File: src/rtl/adcalign_mon.sv
// adcalign_mon: frame-alignment search, lock monitor and saturating link counters for one ADC.
// Define ADCALIGN_AUTORELOCK_EN to restart the search automatically on loss of lock.
module adcalign_mon #(
   parameter int NLANE = 8,
   parameter int W = 6,
   parameter logic [W-1:0] FRPAT = 6'b111000,
   parameter int SETTLE = 4,
   parameter int LOCKCNT = 16,
   parameter int LOSSCNT = 4,
   parameter int MAXSLIP = 12,
   parameter int CNTW = 8,
   parameter int SELW = 4
) (
   input  logic CLK,
   input  logic RST,
   input  logic [W-1:0] FR,
   input  logic [NLANE*W-1:0] DIN,
   input  logic start,
   input  logic enb,
   input  logic clr,
   output logic BS,
   output logic busy,
   output logic locked,
   output logic fail,
   input  logic [SELW-1:0] rd_sel,
   output logic [CNTW-1:0] rd_dat
);
   localparam int SW = $clog2(MAXSLIP + 1);
   localparam int GW = $clog2(LOCKCNT + 1);
   localparam int BW = $clog2(LOSSCNT + 1);
   localparam int TW = $clog2(SETTLE + 1);
   typedef enum logic [2:0] {IDLE, SLIP, WAIT, CHECK, LOCKED, FAILED} state_t;
`ifdef ADCALIGN_AUTORELOCK_EN
   localparam state_t LOSS = SLIP;
`else
   localparam state_t LOSS = IDLE;
`endif
   state_t st, nx;
   logic [SW-1:0] slip_cnt;
   logic [GW-1:0] good_cnt;
   logic [BW-1:0] bad_cnt;
   logic [TW-1:0] wait_cnt;
   logic [W-1:0] fr_d;
   logic [NLANE*W-1:0] din_d;
   logic [CNTW-1:0] inst [NLANE+1];
   logic [CNTW-1:0] ferr, rd_nx;
   logic [NLANE:0] chg;
   logic match, searching, restart;

   assign match = FR == FRPAT;
   assign searching = st inside {SLIP, WAIT, CHECK};
   assign restart = start && !searching;
   assign chg[0] = FR != fr_d;
   for (genvar i = 0; i < NLANE; i++) begin : g_chg
      assign chg[i+1] = DIN[W*i +: W] != din_d[W*i +: W];
   end

   always_comb begin
      nx = st;
      case (st)
         IDLE, FAILED: nx = start ? CHECK : st;
         SLIP: nx = WAIT;
         WAIT: nx = (wait_cnt == TW'(SETTLE - 1)) ? CHECK : WAIT;
         CHECK: nx = !match ? ((slip_cnt == SW'(MAXSLIP)) ? FAILED : SLIP)
                            : ((good_cnt == GW'(LOCKCNT - 1)) ? LOCKED : CHECK);
         LOCKED: nx = start ? CHECK : (!match && bad_cnt == BW'(LOSSCNT - 1)) ? LOSS : LOCKED;
         default: nx = IDLE;
      endcase
   end

   // outputs are decodes of the state being entered, so they line up with st
   always_ff @(posedge CLK or posedge RST) begin
      if (RST) begin
         st <= IDLE;
         BS <= 1'b0;
         busy <= 1'b0;
         locked <= 1'b0;
         fail <= 1'b0;
         wait_cnt <= '0;
         good_cnt <= '0;
         bad_cnt <= '0;
         slip_cnt <= '0;
      end else begin
         st <= nx;
         BS <= nx == SLIP;
         busy <= nx inside {SLIP, WAIT, CHECK};
         locked <= nx == LOCKED;
         fail <= nx == FAILED;
         wait_cnt <= (st == WAIT) ? wait_cnt + 1'b1 : '0;
         good_cnt <= (st == CHECK && match) ? good_cnt + 1'b1 : '0;
         bad_cnt <= (nx == LOCKED && !match) ? bad_cnt + 1'b1 : '0;
         slip_cnt <= (restart || (st == LOCKED && nx == SLIP)) ? '0 : (st == SLIP) ? slip_cnt + 1'b1 : slip_cnt;
      end
   end

   for (genvar i = 0; i <= NLANE; i++) begin : g_cnt
      always_ff @(posedge CLK or posedge RST)
         if (RST) inst[i] <= '0;
         else inst[i] <= clr ? '0 : (enb && chg[i] && !(&inst[i])) ? inst[i] + 1'b1 : inst[i];
   end

   assign rd_nx = (rd_sel <= SELW'(NLANE)) ? inst[rd_sel] :
                  (rd_sel == SELW'(NLANE + 1)) ? ferr :
                  (rd_sel == SELW'(NLANE + 2)) ? CNTW'(slip_cnt) : '0;

   always_ff @(posedge CLK or posedge RST) begin
      if (RST) begin
         fr_d <= '0;
         din_d <= '0;
         ferr <= '0;
         rd_dat <= '0;
      end else begin
         fr_d <= FR;
         din_d <= DIN;
         rd_dat <= rd_nx;
         ferr <= clr ? '0 : (enb && st == LOCKED && !match && !(&ferr)) ? ferr + 1'b1 : ferr;
      end
   end
endmodule

File: config.mk
export PLATFORM = ihp-sg13g2
export DESIGN_NAME = adcalign_mon
export DESIGN_NICKNAME = d
export VERILOG_FILES = /design/src/rtl/adcalign_mon.sv
export SDC_FILE = /design/constraint.sdc
export NUM_CORES = 1
export LEC_CHECK = 0
export BUFFER_PORTS_ARGS = -buffer_cell sg13g2_buf_1
export CAP_MARGIN = 20
export CORE_ASPECT_RATIO = 0.7
export CORE_MARGIN = 20
export CORE_UTILIZATION = 30
export CTS_CLUSTER_DIAMETER = 200
export DETAILED_ROUTE_END_ITERATION = 10
export PLACE_DENSITY = 0.56
export SETUP_SLACK_MARGIN = 0.3
export SLEW_MARGIN = 10
export SYNTH_ARGS = -nofsm -noshare
export SYNTH_HDL_FRONTEND = slang
export SYNTH_SLANG_ARGS = --single-unit
File: constraint.sdc
create_clock -name CLK -period 5.1 [get_ports CLK]
set_clock_uncertainty 0.15 [all_clocks]
set_input_delay 1.02 -clock CLK [delete_from_list [all_inputs] [get_ports CLK]]
set_output_delay 1.02 -clock CLK [all_outputs]
set_load 0.1 [all_outputs]
Word-level counts from Yosys, hierarchy flattened
Cells that the tools add are included.
{"block": "op_classes", "eq_ne": 26, "bitwise": 1, "n_addsub": 14, "order_cmp": 2, "reduce_logical": 64, "n_mux": 39}
{"op": "$mux W8", "count": 24}
{"op": "$add A8 B1 Y8 const B", "count": 10}
{"op": "$reduce_and A8 Y1", "count": 10}
{"op": "$ne A6 B6 Y1", "count": 9}
{"op": "$bmux W8 S4", "count": 1}
{"op": "$logic_and A1 B1 Y1", "count": 26}
{"op": "$mux W3", "count": 8}
{"op": "$reduce_bool A2 Y1", "count": 11}
{"op": "$eq A3 B2 Y1 const B", "count": 6}
{"op": "$pmux W3 S5", "count": 1}
{"op": "$eq A3 B3 Y1 const B", "count": 4}
{"op": "$eq A4 B4 Y1 const B", "count": 3}
{"op": "$logic_not A1 Y1", "count": 12}
{"op": "$mux W4", "count": 3}
{"op": "$add A3 B1 Y3 const B", "count": 2}
{"op": "$eq A3 B1 Y1 const B", "count": 2}
{"op": "$eq A6 B6 Y1 const B", "count": 1}
{"op": "$reduce_bool A3 Y1", "count": 2}
{"op": "$add A5 B1 Y5 const B", "count": 1}
{"op": "$eq A5 B4 Y1 const B", "count": 1}
{"op": "$ge A5 B5 Y1 const B", "count": 1}
{"op": "$mux W5", "count": 1}
{"op": "$not A4 Y5", "count": 1}
{"op": "$add A4 B1 Y4 const B", "count": 1}
{"op": "other kinds (5)", "count": 5}
{"block": "totals", "ff_bits": 164, "input_bits": 63}

Longest topological paths before layout
Gate-level depths: netlist of the first run.
{"block": "logic_depth", "ltp_word": 10, "ltp_mapped": 8}

Worst setup path after synthesis of the first run
Ideal clock, no wire load.
{"block": "synth_path", "path_type": "input to register", "from": "input rd_sel[0]", "to": "register rd_dat[6]", "required_time_ns": 4.824, "slack_ns": 2.982, "arrival_time_ns": 1.843, "path_stages": 5, "setup_time_ns": 0.126, "cell_sequence": "buf_1 -> buf_2 -> mux4_1 -> a22oi_1 -> o21ai_1"}
{"block": "synth_between", "elab_chain_cells": 5, "word_cells_on_any_way": 8, "cone_classes": "order compare (1); eq/ne (1); mux (5); bitwise (1)"}
{"element": "from (decl)", "line": "25", "source": "input logic [SELW-1:0] rd_sel,"}
{"element": "$not A4 Y5 (not written as such)", "line": "102", "source": "assign rd_nx = (rd_sel <= SELW'(NLANE)) ? inst[rd_sel] :"}
{"element": "$bmux W8 S4", "line": "102"}
{"element": "$mux W8 (not written as such) (2 in a row)", "line": "102"}
{"element": "$mux W8 (*)", "line": "102"}
{"element": "via rd_nx[6]", "line": "46", "source": "logic [CNTW-1:0] ferr, rd_nx;"}
{"element": "to (signal assigned)", "line": "115", "source": "rd_dat <= rd_nx;"}
{"element": "to (decl)", "line": "26", "source": "output logic [CNTW-1:0] rd_dat"}
The timed path passes the listed nets; every way through them passes the cells marked *. The select of a mux whose other input is x is not followed.
A chain may end at the register's enable or synchronous reset.

Worst setup path in the final report of the first run
{"block": "layout_path", "from": "input enb", "to": "register inst[53] (netlist bit)"}
{"block": "layout_between", "elab_chain_cells": 3}
{"element": "from (decl)", "line": "19", "source": "input logic enb,"}
{"element": "$logic_and A1 B1 Y1 (2 in a row)", "line": "99", "source": "else inst[i] <= clr ? '0 : (enb && chg[i] && !(&inst[i])) ? inst[i] + 1'b1 : inst[i];"}
{"element": "$reduce_bool A2 Y1 (no source line)"}
{"element": "to (signal, indexed assignment)", "line": "99"}
{"element": "to (decl)", "line": "45", "source": "logic [CNTW-1:0] inst [NLANE+1];"}
No other way between the ends.

==> results of run 1 <==
worst max-delay path, stage by stage:
cell	delay (ps)
buf_1	150
buf_1	200
buf_1	180
buf_1	160
nand4_1	140
a221oi_1	250
nand3_1	170
a21oi_1	110
cell usage after synthesis (4+ instances only):
| cell type | count | area, um2 |
|---|---|---|
| buf_2 | 19 | 172.4 |
| xnor2_1 | 28 | 406.4 |
| a21oi_1 | 47 | 426.4 |
| xor2_1 | 47 | 682.2 |
| inv_1 | 44 | 239.5 |
| dfrbpq_1 | 164 | 8034 |
| a22oi_1 | 10 | 108.5 |
| nor4_1 | 11 | 119.8 |
| nand3_1 | 30 | 272.2 |
| a221oi_1 | 12 | 174.2 |
| and4_1 | 15 | 217.7 |
| nor3_1 | 20 | 181.4 |
| nand2_1 | 43 | 312.1 |
| a21o_1 | 13 | 165.1 |
| nor2_1 | 81 | 587.9 |
| nor2b_1 | 39 | 353.8 |
| buf_1 | 27 | 196.0 |
| buf_4 | 6 | 87.09 |
| o21ai_1 | 27 | 244.9 |
| mux4_1 | 16 | 609.6 |
| nand4_1 | 30 | 326.6 |
| and2_1 | 14 | 127.0 |
| mux2_1 | 36 | 653.2 |
| a21oi_2 | 4 | 58.06 |
layer usage:
layer,vias up,global-route usage
Metal5,-,0
Metal4,0,0
Metal3,39,0.1018
Metal2,2668,0.1063
Metal1,3196,-
through the flow:
stage	area, um2	hold slack [ps]	std cells	setup WS [ps]
after floorplan	15070	104.3	805	932.4
after global placement	15550	121.2	884	2498
after detailed placement	15550	121.1	884	2452
after CTS	17080	129.2	937	2853
after global routing	17080	152.4	937	2653
final	17080	126.9	937	2816
flip-flops by register name, indices dropped and copies added (netlist names):
signal / cells
inst: 72
busy: 1
rd_dat: 8
fr_d: 6
wait_cnt: 3
fail: 1
bad_cnt: 3
st: 3
din_d: 48
slip_cnt: 4
good_cnt: 5
BS: 1
ferr: 8
locked: 1
power groups by stage:
stage | registers [uW] | logic (uW) | clock network, uW
3_3_place_gp | 1870 | 254 | 0
2_1_floorplan | 1890 | 197 | 0
4_1_cts | 1860 | 257 | 1390
6_report | 1860 | 254 | 1370
5_1_grt | 1860 | 281 | 1450
3_5_place_dp | 1870 | 256 | 0
cell usage in the layout, fill, tap and decap left out, types with 14 or more instances in the layout:
master,n
mux4_1,16
dfrbpq_1,164
a21oi_1,47
buf_16,16
nor2b_1,39
o21ai_1,27
nand2_1,43
nor3_1,20
buf_8,33
nor2_1,81
buf_1,131
and4_1,15
nand3_1,30
xor2_1,47
and2_1,14
mux2_1,36
inv_1,48
nand4_1,30
xnor2_1,28
path summary, 6_finish.rpt:
path | end | slack (ps) | cells past startpoint
max in group asynchronous | inst[11]$_DFFE_PP0P_ | 2980 | 6
worst min-delay path | wait_cnt[0]$_DFF_PP0_ | 130 | 1
worst max register to register | inst[21]$_DFFE_PP0P_ | 3440 | 5
worst max-delay path | inst[53]$_DFFE_PP0P_ | 2820 | 8
min in group asynchronous | din_d[21]$_DFF_PP0_ | 810 | 2
worst min register to register | wait_cnt[0]$_DFF_PP0_ | 130 | 1
area by class of cell:
class,count,area (um2),area share
timing repair buffer,132,959.8,0.05621
clock buffer,49,1504,0.08809
sequential,164,8034,0.4705
inverter,44,239.5,0.01403
clock inverter,4,21.77,0.001275
multi-input combinational,544,6316,0.3699
logic make-up (layout without fill, tap and decap cells):
family / after synthesis / count (layout) / share of synthesized area
simple gates: 303 / 303 / 0.1836
buf+inv: 97 / 229 / 0.04768
mux: 53 / 53 / 0.08513
flops: 164 / 164 / 0.5332
xor+xnor: 75 / 75 / 0.07225
compound gates: 113 / 113 / 0.07812
==> results_dict.tcl, run 1 <==
set metrics [dict create \
    fin_tns_setup_ps 0 \
    cts_inserted_buffers 49 \
    rows 48 \
    root_buffer "buf_8" \
    leakage_uw 2.067 \
    grt_pass1_wl_um 42600 \
    postRouteWirelength_um 27310 \
    worstHoldPathType "register to register" \
    tapCellCount 0 \
    finalSetupViolCount 0 \
    fill_cells 3018 \
    drtPass1Iterations 5 \
    grt-ovfl-total 0 \
    viasPerCell 6.300 \
    drive_gt1_frac 0.07044 \
    syn_inst 805 \
    netlist_area_mm2 0.01507 \
    cts_buffer_depth 3 \
    worst_pin_slew_ps 549.2 \
    wl_metal4_um 188 \
    report.final.slew_viol_count 0 \
    switching_power_uw 627.3 \
    yosys_register_bits 164 \
    maxCapViolCount 0 \
    antenna_found_initial 0 \
    p_sw_frac 0.1803 \
    vias 5903 \
    nNetsFinal 998 \
    io_buffer_count 74 \
    hold_start "wait_cnt[0]$_DFF_PP0_" \
    cts_setup_buffers 0 \
    grt_usage 0.05205 \
    ant_nets 0 \
    cp-end-kind "register" \
    die_h_um 227.5 \
    cellPowerDensity_mw_per_mm2 203.8 \
    clk_latency_ps 370 \
    finalCritPeriodShare 0.4479 \
    grt_max_degree 17 \
    fin_crit_ps 2284 \
    chipWidth_um 307.9 \
    gp_congestion 0.5011 \
    cp-start-kind "input pin" \
    ys_warn_count 1 \
    area_delta_synth_final_pct 13.32 \
    arrival_ps 2370 \
    crit_start "enb" \
    h-tree-depth 5 \
    drv_fanout 1 \
    top_layer "Metal4" \
    ctsHoldBuffers 0 \
    path_clk_slew_ps 30 \
    rsz0062_at_grt "no" \
    crit_fanout 8 \
    p_int_uw 2850 \
    cts_tree "done" \
    utilization 0.3520 \
    total_power_uw 3479 \
    syn_avg_cell_area_um2 18.72 \
    hpwl_um 21050 \
    r2r_start "inst[16]$_DFFE_PP0P_" \
    required_ps 5190 \
    clock_sinks 164 \
    grt_pass1_vias 6400 \
    ir_drop_mv 2.943 \
    route.detailed.drc 0 \
    metal3_length_um 14470 \
    wl_per_cell_um 29.14 \
    outcome "finished, violations left" \
    core-area_mm2 0.04851 \
    pwr-share-seq 0.534 \
    drt-metal2-wl_um 12650 \
    crit_type "input pin to register" \
    syn_nets 868 \
    synthFlopType "dfrbpq_1" \
    relSlewSlack 0.7810 \
    synth_cell_types 37 \
    die_area_mm2 0.07004 \
    drtIter0Drc 215 \
    max_freq_mhz 437.8 \
    seq_area_frac_synth 0.5332 \
    pin_count 75 \
    hold_viol_final 0 \
    initial_core_util 0.3106 \
    cts_resized 0 \
    combPwrFrac 0.073 \
    power_frac_clock 0.393 \
    violations "fanout limit" \
    n_antenna_cell 0 \
]
Power figures use the tool's default switching activity.
==> inputs of run 2 (changes only) <==
PLACE_DENSITY = 0.58   (was 0.56)
clock period = 2 ns   (was 5.1 ns; I/O delays follow)
==> run 2 against run 1 <==
- the flow still finishes with violations (fanout limit)
- first-iteration DRC count down 0.47%
- final area increased by 6.7%
- die area stayed put
- total power rose to 2.6 times the previous value
- clock power rose to 2.5 times the previous value
- hold slack lost 45 ps
- utilization up 2.4 points
- sequential share of layout area is 3.0 points lower
- global-route usage rose by 0.16 points
- cell count increased by 8.3%
- critical path depth unchanged
- clock-buffer cell count stayed put
- critical path type unchanged
==> results_dict.tcl, run 2 (synthesis gave the netlist of run 1 again) <==
set metrics [dict create \
    outcome "finished, violations left" \
    violations "fanout limit" \
    nNetsFinal 1076 \
    antenna_found_initial 0 \
    crit_path_cell_trace "dlygate4sd3_1 -> buf_1 -> xor2_1 -> nor4_2 -> a221oi_1 -> buf_1 -> nand4_1 -> mux2_1" \
    route.detailed.drc 0 \
    h-tree-depth 5 \
    grt_usage 0.05367 \
    clk_latency_ps 370 \
    gp_congestion 0.4998 \
    viasPerCell 6.127 \
    drv_fanout 1 \
    n_antenna_cell 0 \
    reg_top3 "inst x72, din_d x48" \
    rows 48 \
    r2r_start "inst[16]$_DFFE_PP0P_" \
    cp-start-kind "input pin" \
    cts_tree "done" \
    vias 6219 \
    worst_pin_slew_ps 426.3 \
    placed_area_mm2 0.01572 \
    clock_sinks 164 \
    grt-ovfl-total 0 \
    drive_gt1_frac 0.08177 \
    report.final.slew_viol_count 0 \
    maxCapViolCount 0 \
    postLayoutCellArea_mm2 0.01822 \
    root_buffer "buf_8" \
    regMostFlops "inst" \
    largest_reg_flops 72 \
    place_ws_ps 230.7 \
    path_clk_slew_ps 20 \
    holdWs_ps 81.76 \
    cts_buffer_depth 3 \
    fin_tns_setup_ps 0 \
    finalCritPeriodShare 0.8082 \
    postRouteWirelength_um 28160 \
    cellPowerDensity_mw_per_mm2 490.5 \
    wl_per_cell_um 27.75 \
    cts_inserted_buffers 49 \
    area_delta_synth_final_pct 20.93 \
    fin_crit_ps 1616 \
    core-area_mm2 0.04851 \
    die_area_mm2 0.07004 \
    worst_path_max_delay_cell "dlygate4sd3_1" \
    layout_commonest_cell "dfrbpq_1" \
    ir_drop_mv 7.308 \
    setup_ws_ps 383.6 \
    ant_nets 0 \
    relSlewSlack 0.8300 \
    worstHoldPathType "input pin to register" \
    io_buffer_count 74 \
    finalSetupViolCount 0 \
    reg2regPathDepth 6 \
    cp-end-kind "register" \
    drtIter0Drc 214 \
    crit_type "input pin to register" \
    final_cell_mix "dfrbpq_1, buf_1, nor2_1" \
    endpoint "inst[21]$_DFFE_PP0P_" \
    grt_pass1_wl_um 44030 \
    hold_viol_final 0 \
    crit_top_cell "buf_1" \
    die_h_um 227.5 \
    max_freq_mhz 618.7 \
    required_ps 2100 \
    tapCellCount 0 \
    regToRegEndpoint "inst[21]$_DFFE_PP0P_" \
    hpwl_um 21110 \
    leakage_uw 2.005 \
    arrival_ps 1720 \
    crit_fanout 6 \
    fill_cells 2989 \
    rrSetupSlack_ps 510 \
    pin_count 75 \
    initial_core_util 0.3106 \
    chipWidth_um 307.9 \
    grt_max_degree 17 \
    grt_pass1_vias 6744 \
    drtPass1Iterations 4 \
    slowest_delay_ps 350 \
    rsz0062_at_grt "no" \
    crit_start "DIN[35]" \
]
[run 2: changes by cell type in the layout (fill, tap and decap cells not counted)]
cell / before / now
inv_1: 48 / 47
buf_1: 131 / 144
nor4_1: 11 / 6
dlygate4sd3_1: 0 / 54
inv_4: 0 / 1
buf_4: 0 / 2
nor4_2: 3 / 8
buf_2: 1 / 10
[run 2: worst min path at each step]
stage               slack [ps]  depth (start not counted)                   from                      end
global route                50                          2                  start  slip_cnt[3]$_DFFE_PP0P_
detailed placement         130                          1  wait_cnt[0]$_DFF_PP0_    wait_cnt[0]$_DFF_PP0_
finish                      80                          2                  start  slip_cnt[3]$_DFFE_PP0P_
CTS                         40                          2                  start  slip_cnt[2]$_DFFE_PP0P_
global placement           120                          1  wait_cnt[0]$_DFF_PP0_    wait_cnt[0]$_DFF_PP0_
floorplan                  100                          1  wait_cnt[0]$_DFF_PP0_    wait_cnt[0]$_DFF_PP0_
[run 2: power breakdown]
group | internal, uW | switching, uW | total (uW)
clock | 2380 | 1100 | 3480
sequential | 4630 | 101 | 4730
combinational | 327 | 402 | 729
total | 7330 | 1600 | 8940
[run 2: metal layers]
metal | global-route usage | wire length, um
Metal2 | 0.1117 | 12970
Metal5 | 0 | 0
Metal3 | 0.1033 | 14670
Metal4 | 0 | 520
[run 2: timing repair]
item,4_1_cts,5_1_grt
endpoints found under the setup margin,0,29
setup buffers,0,4
hold buffers,54,0
hold endpoints to repair,54,0
gates resized for setup,0,7
[run 2: critical path: cells and delay by family]
kind | cells | cell delay, ps
buffers and inverters | 3 | 620
AND/OR/NAND/NOR | 2 | 230
AO/OA/AOI/OAI | 1 | 180
multiplexers | 1 | 160
XOR/XNOR | 1 | 120
[run 2: cell type report]
class	instances	area (um2)	area share
Inverter	44	244.9	0.01344
Clock inverter	4	21.77	0.001195
Timing Repair Buffer	210	2047	0.1123
Multi-Input combinational cell	544	6370	0.3496
Sequential cell	164	8034	0.4409
Clock buffer	49	1504	0.08255
[run 2: metrics by stage]
stage                     utilization  total power (uW)  std cells
after floorplan                     -              5282        805
after global placement         0.3240              5426        904
after detailed placement       0.3240              5433        904
after CTS                      0.3737              9006       1011
after global routing           0.3756              9249       1015
final                          0.3756              8938       1015
